## src/rtl/au_pkg.sv

```systemverilog
// Shared constants and types for the au_32b arithmetic unit.
// Optional build macro AU_OVF_EN (used by au_32b) adds a signed-overflow output.
package au_pkg;

  localparam int unsigned AU_WIDTH = 32;
  localparam int unsigned AU_ITERS = AU_WIDTH;

  typedef enum logic [1:0] {
    OP_ADD = 2'b00,
    OP_SUB = 2'b01,
    OP_MUL = 2'b10,
    OP_DIV = 2'b11
  } alu_op_e;

  typedef enum logic [0:0] {
    IDLE = 1'b0,
    BUSY = 1'b1
  } au_state_e;

endpackage

```

## src/rtl/au_muldiv_seq.sv

```systemverilog
// Iterative unsigned multiply (shift-add) / divide (restoring), one step per clock,
// results landing in MIPS-style hi/lo registers.
module au_muldiv_seq
  import au_pkg::*;
#(
  parameter int unsigned WIDTH = AU_WIDTH
) (
  input  logic             clk,
  input  logic             rst_n,
  input  logic             start,
  input  logic             op_div,
  input  logic [WIDTH-1:0] a,
  input  logic [WIDTH-1:0] b,
  output logic [WIDTH-1:0] hi,
  output logic [WIDTH-1:0] lo
);

  localparam int unsigned ITERS = WIDTH;
  localparam int unsigned CNT_W = (ITERS > 1) ? $clog2(ITERS) : 1;

  localparam logic [0:0] S_IDLE = 1'(IDLE);
  localparam logic [0:0] S_BUSY = 1'(BUSY);

  logic [0:0]       state_q, state_d;
  logic [CNT_W-1:0] cnt_q, cnt_d;
  logic             is_div_q, is_div_d;
  logic [WIDTH-1:0] opnd_q, opnd_d;
  logic [WIDTH-1:0] work_hi_q, work_hi_d;
  logic [WIDTH-1:0] work_lo_q, work_lo_d;
  logic [WIDTH-1:0] hi_d, lo_d;

  logic [WIDTH:0]   mul_sum;
  logic [WIDTH:0]   div_shift;
  logic             div_ge;
  logic [WIDTH-1:0] div_diff;
  logic [WIDTH-1:0] step_hi, step_lo;

  // One iteration: work regs hold {partial product, multiplier} or {remainder, quotient}.
  always_comb begin
    mul_sum   = {1'b0, work_hi_q} + (work_lo_q[0] ? {1'b0, opnd_q} : '0);
    div_shift = {work_hi_q, work_lo_q[WIDTH-1]};
    div_ge    = (div_shift >= {1'b0, opnd_q});
    div_diff  = div_shift[WIDTH-1:0] - opnd_q;
    if (is_div_q) begin
      step_hi = div_ge ? div_diff : div_shift[WIDTH-1:0];
      step_lo = {work_lo_q[WIDTH-2:0], div_ge};
    end else begin
      step_hi = mul_sum[WIDTH:1];
      step_lo = {mul_sum[0], work_lo_q[WIDTH-1:1]};
    end
  end

  // Next-state and datapath update.
  always_comb begin
    state_d   = state_q;
    cnt_d     = cnt_q;
    is_div_d  = is_div_q;
    opnd_d    = opnd_q;
    work_hi_d = work_hi_q;
    work_lo_d = work_lo_q;
    hi_d      = hi;
    lo_d      = lo;
    case (state_q)
      S_IDLE: begin
        if (start) begin
          state_d   = S_BUSY;
          cnt_d     = '0;
          is_div_d  = op_div;
          opnd_d    = op_div ? b : a;
          work_hi_d = '0;
          work_lo_d = op_div ? a : b;
        end
      end
      S_BUSY: begin
        cnt_d     = cnt_q + CNT_W'(1);
        work_hi_d = step_hi;
        work_lo_d = step_lo;
        if (cnt_q == CNT_W'(ITERS - 1)) begin
          state_d = S_IDLE;
          hi_d    = step_hi;
          lo_d    = step_lo;
        end
      end
      default: state_d = S_IDLE;
    endcase
  end

  always_ff @(posedge clk) begin
    if (!rst_n) begin
      state_q   <= S_IDLE;
      cnt_q     <= '0;
      is_div_q  <= 1'b0;
      opnd_q    <= '0;
      work_hi_q <= '0;
      work_lo_q <= '0;
      hi        <= '0;
      lo        <= '0;
    end else begin
      state_q   <= state_d;
      cnt_q     <= cnt_d;
      is_div_q  <= is_div_d;
      opnd_q    <= opnd_d;
      work_hi_q <= work_hi_d;
      work_lo_q <= work_lo_d;
      hi        <= hi_d;
      lo        <= lo_d;
    end
  end

endmodule

```

## src/rtl/au_32b.sv

```systemverilog
// Execute-stage arithmetic unit: combinational add/sub plus sequential mul/div into hi/lo.
// Define AU_OVF_EN to add the combinational signed-overflow output ovf.
module au_32b
  import au_pkg::*;
#(
  parameter int unsigned WIDTH = AU_WIDTH
) (
  input  logic             clk,
  input  logic             rst_n,
  input  logic [WIDTH-1:0] a,
  input  logic [WIDTH-1:0] b,
  input  logic [1:0]       ALUop,
  output logic [WIDTH-1:0] s,
  output logic [WIDTH-1:0] hi,
  output logic [WIDTH-1:0] lo,
  output logic             zero
`ifdef AU_OVF_EN
  ,
  output logic             ovf
`endif
);

  au_muldiv_seq #(.WIDTH(WIDTH)) u_muldiv (
    .clk    (clk),
    .rst_n  (rst_n),
    .start  (ALUop[1]),
    .op_div (ALUop[0]),
    .a      (a),
    .b      (b),
    .hi     (hi),
    .lo     (lo)
  );

  // Add/sub result; mul/div report through hi/lo so s reads zero.
  always_comb begin
    s = '0;
    case (ALUop)
      OP_ADD:  s = a + b;
      OP_SUB:  s = a - b;
      default: s = '0;
    endcase
  end

  always_comb begin
    zero = 1'b0;
    if (ALUop[1]) zero = (hi == '0) && (lo == '0);
    else          zero = (s == '0);
  end

`ifdef AU_OVF_EN
  always_comb begin
    ovf = 1'b0;
    case (ALUop)
      OP_ADD:  ovf = (a[WIDTH-1] == b[WIDTH-1]) && (s[WIDTH-1] != a[WIDTH-1]);
      OP_SUB:  ovf = (a[WIDTH-1] != b[WIDTH-1]) && (s[WIDTH-1] != a[WIDTH-1]);
      default: ovf = 1'b0;
    endcase
  end
`endif

endmodule

```

## config.mk

```make
export PLATFORM = asap7
export DESIGN_NAME = au_32b
export DESIGN_NICKNAME = d
export VERILOG_FILES = /design/src/rtl/au_pkg.sv /design/src/rtl/au_muldiv_seq.sv /design/src/rtl/au_32b.sv
export SDC_FILE = /design/constraint.sdc
export NUM_CORES = 1
export LEC_CHECK = 0
export BUFFER_PORTS_ARGS = -buffer_cell BUFx4_ASAP7_75t_R
export CORE_MARGIN = 3
export CORE_UTILIZATION = 50
export CORNER = WC
export DETAILED_ROUTE_END_ITERATION = 12
export MAX_ROUTING_LAYER = M5
export PLACE_DENSITY = 0.8
export REMOVE_ABC_BUFFERS = 1
export SYNTH_ARGS = -nofsm -noshare
export SYNTH_HDL_FRONTEND = slang
export SYNTH_SLANG_ARGS = --single-unit
```

## constraint.sdc

```tcl
# times in ps, capacitances in fF
create_clock -name clk -period 2310 [get_ports clk]
set_input_delay 693 -clock clk [delete_from_list [all_inputs] [get_ports clk]]
set_output_delay 693 -clock clk [all_outputs]
set_load 5 [all_outputs]
```

# == After elaboration in Yosys (flattened, before gate mapping) ==
# Index checks and enable logic that the tools add are counted.
# word_totals
register_bits,167
in_bits,68
out_inout_bits,97
word_cells,42
# op_classes
addsub,5
order_cmp,1
eq_ne,3
muxes,17
bitwise,1
reduce_logical,7
# op_table
op,n
$mux W32,8
$pmux W32 S2,3
$logic_not A32 Y1,3
$sub A32 B32 Y32,2
$add A32 B33 Y33,1
$ge A33 B32 Y1,1
$add A32 B32 Y32,1
$pmux W5 S2,1
$add A5 B1 Y5 const B,1
$eq A5 B5 Y1 const B,1
$mux W5,1
$reduce_and A2 Y1,2
$mux W1,3
$eq A2 B1 Y1 const B,1
$logic_not A2 Y1,1
$ne A2 B2 Y1 const B,1
$pmux W1 S2,1
$logic_and A1 B1 Y1,1
$not A1 Y1,1

# == Longest topological paths before layout ==
# Gate-level depths: netlist of the first run.
# logic_depth
ltp_word,4
ltp_mapped,20
mapped_depth_nobuf,18

# == Cells and area by module ==
# Synthesis of the first run repeated with hierarchy kept, for this count alone.
# unflattened
cells_unflattened,2468
area_unflattened_um2,283.698
# by_module_without_submodules
module,n_inst,cells_per_inst,area_each_um2,seq_area_each_um2
au_muldiv_seq,1,1868,217.665,48.697
au_32b,1,600,66.033,0.000

# == Least setup slack after synthesis of the first run ==
# Ideal clock, no wire load.
# synth_path
path_type,input to output
startpoint,input port b[0]
endpoint,output port zero
arrival_ps,1475.4
t_required_ps,1617.0
setup_slack_ps,141.6
stages,18
path_buffers,1
path_cell_list,BUFx4f > OA21x2 > XNOR2x2 > INVx2 > FAx1 > OR2x2 > AOI211x1 > AOI211x1 > AO221x1 > AND5x1 > OR2x2 > XNOR2x2 > OR2x2 > AND4x1 > AND5x2 > AND5x1 > AND5x1 > AO33x2
# synth_between
elab_chain_cells,4
word_cells_on_any_way,5
cone_classes,2 x add/sub; 2 x mux; 1 x reduce/logical
# synth_lines
item,line,rtl
"start, declared",au_32b.sv:11,"input logic [WIDTH-1:0] b,"
$sub A32 B32 Y32 / $add A32 B32 Y32 (equally long branches),"au_32b.sv:39, au_32b.sv:38",
$pmux W32 S2 *,au_32b.sv:37,case (ALUop)
$logic_not A32 Y1 *,au_32b.sv:47,else zero = (s == '0);
$mux W1 *,au_32b.sv:46,if (ALUop[1]) zero = (hi == '0) && (lo == '0);
"end, declared",au_32b.sv:16,output logic zero
# Every way passes the cells marked *; elsewhere a longest branch is shown, timed or not.

# == Final worst setup path of the first run ==
# layout_path
startpoint,input port ALUop[0]
endpoint,output port zero
# layout_between
elab_chain_cells,4
word_cells_on_any_way,5
cone_classes,1 x eq/ne; 2 x mux; 2 x reduce/logical
# layout_lines
item,line,rtl
"start, declared",au_32b.sv:12,"input logic [1:0] ALUop,"
$eq A2 B1 Y1 / $logic_not A2 Y1 (equally long branches),au_32b.sv:37,
$pmux W32 S2 *,au_32b.sv:37,
$logic_not A32 Y1 *,au_32b.sv:47,
$mux W1 *,au_32b.sv:46,
# Marked as above.

==> out/summary.txt, run 1 <==
Comb power frac: 40.0%
Root Driver: BUFx8
Util after Layout: 54.0%
Largest net degree at the start of global routing: 95
Wire length per cell: 2.90 um
Worst EP arrival: 1595 ps
Fmax: 437 MHz
Lkg Pwr: 3690 nW
Ys flop type: DFFHQNx1
Req. time, crit path: 1617 ps
Clock Path Buffers: 2
#FFs+latches synth: 167
Adder-cell area share of the yosys netlist: 3.04%
Reg power frac: 28.1%
DRT Pass-1 Iters: 6
Antenna cells: 0
Max-slew violations: 0
Fraction of layout cells with a size suffix above 1: 44.9%
Largest family of logic cells by synthesized area: compound AO/OA/AOI/OAI gates
WL final: 7.02 mm
Synth-to-Final Area Change: 6.54%
Post-cts resize count: 0
Compound-Gate Fraction of Synth Area: 31.3%
Crit path max-delay family: simple AND/OR/NAND/NOR gates
Post-synth ARST share: 0%
# setup viols final: 0
Row count: 84
Remaining global-route overflow: 0
Worst hold margin: 82.8 ps
Psw: 0.0949 mW
Post-Syn Instances: 2255
Max-cap violations: 0
Hold crit path type: reg2reg
Internal reg-to-reg setup slack: 1194 ps
Endpoint type of the worst setup path: output port
Relative slew slack: 12.8%
Slowest CP cell: XNOR2x2
Count of different cell masters after synthesis: 52
Cell Int Power: 0.181 mW
Status: complete, no violations
Detailed Place HPWL: 5.44 mm
Crit path cell chain: BUFx4 > INVx2 > OA21x2 > XNOR2x2 > INVx2 > FAx1 > OR2x2 > AOI211x1 > AOI211x1 > AO221x1 > AND2x2 > XNOR2x2 > OR2x2 > OA211x2 > AND4x1 > AND5x2 > AND5x1 > AND5x1 > AO33x2 > BUFx4
Buffers on Ports: 164
Die ar.: 839 um^2
Total track usage: 12.6%
Vias/cell: 8.71
Synth Area per Inst: 0.117 um^2
VDD IR-drop max: 0.620 mV
Hold Vio Cnt, Final: 0
Final worst path period share: 99.1%
Unrepaired setup endpoints after global routing: false
XOR/XNOR Fraction of Synth Area: 11.2%
Die Y: 29.0 um
Clk slew on worst S/H paths: 20 ps
Starting Density: 50.7%
Startpoint Class: input pin
Clk network pwr share: 31.9%
Fin crit period: 2288 ps
Die width: 29.0 um
Power Density: 995 mW/mm^2
Global-route wire length before repair: 10.5 mm
CP Class: in2out
Clock skew: 9.93 ps
Worst skew pair latency: 117 ps
DRT iter0 DRCs: 543
CP max FO: 5
Part of the Yosys area used for sequential elements: 18.5%
Switching share of power: 33.9%
Crit-path max cell delay: 69 ps
GP Congestion: 0.684
Layout Nets: 2314
DR vias: 21100
Top Ports: 165
Fillers: 2547
Synthesized cell area: 264 um^2
Core area: 521 um^2
Synth warn: 1
Num Clock Sinks: 167
TritonCTS Buffers: 17
Buf+Inv Stages, Crit Path: 4
Worst slew pin tran: 279 ps
Simple-Gate Fraction of Synth Area: 26.3%
Vias in the first global route: 18500
DRC: 0
Detail Route Antenna Nets: 0
CTS tree: done
H-tree levels: 4
cell type report:
cell class	count	area, um^2	share of cell area [%]
Multi-Input combinational cell	1662	190	67.4
Sequential cell	167	48.8	17.4
Timing Repair Buffer	191	19.2	6.83
Inverter	203	8.98	3.19
Clock buffer	22	7.17	2.55
Tap cell	168	4.90	1.74
Clock inverter	10	2.51	0.892
worst reg2reg max path: cells and delay by family, from the launching register on:
kind / cells / stage delay [ps]
compound gates: 9 / 492
fa+ha+maj: 4 / 192
buf+inv: 3 / 177
flops: 1 / 108
simple gates: 2 / 114
routing by layer:
layer	global-route usage [%]	share of wire [%]	wire, um
M7	-	0	0
M6	-	0	0
M5	1.61	2.3	164
M4	3.44	15	1050
M3	19.9	49	3430
M2	21.8	34	2380
placed cells by master, fill, tap and decap left out, types with 46 or more instances in the layout:
cell        n
OA211x2   123
OR2x2      75
OAI22x1    51
OR3x1      58
AO21x1    175
MAJx2      55
AND4x1     46
BUFx4     164
OA21x2     99
AND2x2    175
INVx1     198
AND3x1     81
XNOR2x2   153
DFFHQNx1  164
NAND2x1   105
NOR2x1    112
what timing repair did:
| item | 4_1_cts | 5_1_grt |
|---|---|---|
| setup buffers | 0 | 0 |
| hold buffers | 0 | 0 |
| setup endpoints to repair | 0 | 1 |
metrics by stage:
stage | area (um^2) | setup TNS (ps) | setup slack [ps] | cells | power [mW]
2_1_floorplan | 247 | -3158 | -302 | 2032 | 0.170
3_3_place_gp | 271 | 0 | 33.1 | 2391 | 0.190
3_5_place_dp | 271 | 0 | 23.7 | 2391 | 0.191
4_1_cts | 281 | 0 | 22.0 | 2423 | 0.279
5_1_grt | 281 | 0 | 1.05 | 2423 | 0.287
6_report | 281 | 0 | 21.6 | 2423 | 0.280
final timing paths:
check        depth (start not counted)               start               to
max                                 20            ALUop[0]             zero
min                                  1      u_muldiv.hi[8]   u_muldiv.hi[8]
max reg2reg                         18  u_muldiv.opnd_q[0]  u_muldiv.hi[13]
min reg2reg                          1      u_muldiv.hi[8]   u_muldiv.hi[8]
Yosys cell counts, drive strengths merged, types with 17 or more instances:
library cell / count / area share (%)
AOI211: 36 / 2.4
OR4: 38 / 1.5
OAI21: 36 / 1.6
AND3: 82 / 2.7
DFFHQN: 167 / 18
OR3: 59 / 2.0
OR2: 75 / 2.5
MAJ: 55 / 2.7
AND2: 176 / 5.9
NOR2: 112 / 3.7
OA21: 99 / 3.8
AO211: 22 / 1.9
OAI22: 51 / 2.8
NAND2: 105 / 3.5
AOI21: 33 / 1.5
AND5: 27 / 1.3
AO21: 179 / 6.0
XOR2: 24 / 1.5
AO221: 23 / 1.3
AO32: 17 / 0.75
BUF: 223 / 6.3
OA211: 123 / 5.4
INV: 203 / 3.4
XNOR2: 159 / 9.7
AND4: 46 / 1.8
power groups by stage:
stage,clock [mW],combinational [mW],sequential [mW]
finish,0.0894,0.112,0.0786
global route,0.0921,0.116,0.0788
CTS,0.0895,0.111,0.0784
detailed placement,0,0.111,0.0805
global placement,0,0.109,0.0804
floorplan,0,0.0895,0.0803
sequential cells by signal, summed over array words and instances (netlist names):
signal / cells
u_muldiv.hi: 32
u_muldiv.lo: 32
u_muldiv.opnd_q: 32
u_muldiv.work_hi_q: 32
u_muldiv.work_lo_q: 32
u_muldiv.cnt_q: 5
u_muldiv.is_div_q: 1
u_muldiv.state_q: 1
cells by family (layout without fill, tap and decap cells):
logic type | Yosys count | count (layout)
AND/OR/NAND/NOR | 747 | 747
AO/OA/AOI/OAI | 673 | 673
buffers and inverters | 426 | 426
XOR/XNOR | 183 | 183
flip-flops | 167 | 167
adder cells (fa/ha/maj) | 59 | 59
Note: power is estimated with default switching activity, not from simulation.
==> run 2: changes to the inputs <==
- GPL_TIMING_DRIVEN: unset -> 0
==> run 2 against run 1 <==
Critical path depth fell by 4. Count of clock-buffer cells in the layout increased by 1. Setup slack worse by 12 ps. Critical path type unchanged. Largest power group unchanged. Maximum frequency decreased by 0.50%. Clock power hardly changed. Highest routed layer unchanged.
==> out/summary.txt, run 2 (synthesized netlist as in run 1, its figures left out) <==
Layout Nets: 2347 (was 2314)
FF-to-FF End: u_muldiv.work_hi_q[28] (was u_muldiv.hi[13])
Wire length per cell: 2.88 um (was 2.90 um)
DRC: 0 (unchanged)
Placed cell area: 278 um^2 (was 271 um^2)
Cells after DPL: 2405 (was 2391)
Detailed Place HPWL: 5.56 mm (was 5.44 mm)
Slowest CP cell: OR4x2 (was XNOR2x2)
M2 usage: 21.6% (was 21.8%)
M4 Use GR: 3.68% (was 3.44%)
Clock skew: 18.6 ps (was 9.93 ps)
Finished Layout Cells: 2456 (was 2423)
Largest net degree at the start of global routing: 99 (was 95)
Antenna cells: 0 (unchanged)
Die ar.: 839 um^2 (unchanged)
# setup viols final: 0 (unchanged)
Clk slew on worst S/H paths: 21 ps (was 20 ps)
Lkg Pwr: 3910 nW (was 3690 nW)
Worst slew pin tran: 284 ps (was 279 ps)
Global-route wire length before repair: 10.5 mm (about the same)
DRT Pass-1 Iters: 7 (was 6)
Pre-CTS WS: -218 ps (was 23.7 ps)
CP max FO: 15 (was 5)
Hold crit path type: reg2reg (unchanged)
CTS tree: done (unchanged)
Final worst setup slack: 10.0 ps (was 21.6 ps)
Crit-path max cell delay: 114 ps (was 69 ps)
Die Y: 29.0 um (unchanged)
Routing usage on M3: 20.1% (was 19.9%)
WHS Path Cells: 1 (unchanged)
Buffers on Ports: 164 (unchanged)
Root Driver: BUFx8 (unchanged)
Hold endpoint: u_muldiv.lo[6] (was u_muldiv.hi[8])
Final worst path period share: 99.6% (was 99.1%)
Starting Density: 50.7% (unchanged)
Worst skew pair latency: 125 ps (was 117 ps)
Startpoint Class: input pin (unchanged)
Fin crit period: 2300 ps (was 2288 ps)
Reg2Reg Depth: 17 (was 18)
Req. time, crit path: 1617 ps (about the same)
Internal reg-to-reg setup slack: 1211 ps (was 1194 ps)
Most common cell after layout, fill and taps aside: INVx1 (unchanged)
Top Ports: 165 (unchanged)
Power Density: 979 mW/mm^2 (was 995 mW/mm^2)
Synth-to-Final Area Change: 9.83% (was 6.54%)
GP Congestion: 0.661 (was 0.684)
Core area: 521 um^2 (unchanged)
Max-cap violations: 0 (unchanged)
Row count: 84 (unchanged)
Status: complete, no violations (unchanged)
VDD IR-drop max: 0.604 mV (was 0.620 mV)
Post-route cell area: 290 um^2 (was 281 um^2)
CP Class: in2out (unchanged)
Crit path cell chain: BUFx4 > OR4x2 > OR3x2 > BUFx3 > OA31x2 > OA211x2 > OR4x1 > NOR2x1 > AND2x2 > AND4x1 > AOI21x1 > XNOR2x2 > AO21x1 > OA211x2 > AO33x2 > BUFx4 (was BUFx4 > INVx2 > OA21x2 > XNOR2x2 > INVx2 > FAx1 > OR2x2 > AOI211x1 > AOI211x1 > AO221x1 > AND2x2 > XNOR2x2 > OR2x2 > OA211x2 > AND4x1 > AND5x2 > AND5x1 > AND5x1 > AO33x2 > BUFx4)
Buf+Inv Stages, Crit Path: 3 (was 4)
Fillers: 2516 (was 2547)
Total track usage: 12.7% (was 12.6%)
Remaining global-route overflow: 0 (unchanged)
Vias/cell: 8.64 (was 8.71)
Worst EP arrival: 1607 ps (was 1595 ps)
Hold Vio Cnt, Final: 0 (unchanged)
Crit path max-delay family: simple AND/OR/NAND/NOR gates (unchanged)
WL final: 7.07 mm (was 7.02 mm)
Clock Path Buffers: 2 (unchanged)
Num Clock Sinks: 167 (unchanged)
Fmax: 435 MHz (was 437 MHz)
H-tree levels: 4 (unchanged)
Die width: 29.0 um (unchanged)
Endpoint type of the worst setup path: output port (unchanged)
Worst Hold Launch: u_muldiv.lo[6] (was u_muldiv.hi[8])
TritonCTS Buffers: 17 (unchanged)
Detail Route Antenna Nets: 0 (unchanged)
Relative slew slack: 11.2% (was 12.8%)
Vias in the first global route: 18800 (was 18500)
Max-slew violations: 0 (unchanged)
Worst hold margin: 82.5 ps (was 82.8 ps)
Hold bufs inserted after CTS: 0 (unchanged)
DRT iter0 DRCs: 574 (was 543)
DR vias: 21200 (was 21100)
Most frequent cells in the layout: INVx1, AND2x2, AO21x1, DFFHQNx1, BUFx4 (was INVx1, AND2x2, AO21x1, BUFx4, DFFHQNx1)
Unrepaired setup endpoints after global routing: false (unchanged)
Grt peak-use layer: M2 (unchanged)
R2R Path Start: u_muldiv.opnd_q[0] (unchanged)
Fraction of layout cells with a size suffix above 1: 45.9% (was 44.9%)
-- run 2: cell count changes in the layout (fill, tap and decap cells not counted), sizes merged --
cell,before,now
BUF,213,246
CKINVDC,6,4
INV,207,209
-- run 2: metal layers --
| metal | wire (um) | part of all wire (%) |
|---|---|---|
| M7 | 0 | 0 |
| M2 | 2390 | 34 |
| M4 | 1040 | 15 |
| M3 | 3450 | 49 |
| M6 | 0 | 0 |
| M5 | 189 | 2.7 |
-- run 2: through the flow --
stage | TNS (ps) | power (mW) | utilization, %
after floorplan | -3158 | 0.170 | -
after global placement | -19296 | 0.192 | 51.6
after detailed placement | -409 | 0.194 | 53.4
after CTS | 0 | 0.282 | 55.4
after global routing | 0 | 0.290 | 55.7
final | 0 | 0.284 | 55.7
-- run 2: cell type report --
class / instances / area [um^2] / share of cell area, %
clock inverters: 9 / 1.82 / 0.629
clock buffers: 23 / 7.33 / 2.53
flip-flops and latches: 167 / 48.8 / 16.8
repair inverters: 1 / 0.0875 / 0.0302
multi-input cells: 1662 / 190 / 65.5
well taps: 168 / 4.90 / 1.69
inverters: 203 / 9.16 / 3.16
repair buffers: 223 / 27.9 / 9.63
-- run 2: worst max path at each step --
stage | from | end | slack [ps] | cells after the start
final | b[0] | zero | 10 | 16
after global routing | ALUop[0] | zero | 2 | 20
after CTS | ALUop[0] | zero | 2 | 19
after detailed placement | ALUop[0] | zero | -218 | 20
after global placement | ALUop[1] | zero | -920 | 15
after floorplan | ALUop[1] | zero | -302 | 13
-- run 2: what timing repair did --
action,in CTS,in global routing
pin swaps,2,9
resized for setup,19,4
setup buffers,8,7
gates cloned,2,0
setup endpoints to repair,8,1
-- run 2: where the power goes --
group          total, mW  internal [mW]  switching, mW
clock network     0.0891         0.0565         0.0324
registers         0.0780         0.0716        0.00596
logic              0.117         0.0571         0.0563
total              0.284          0.185         0.0947
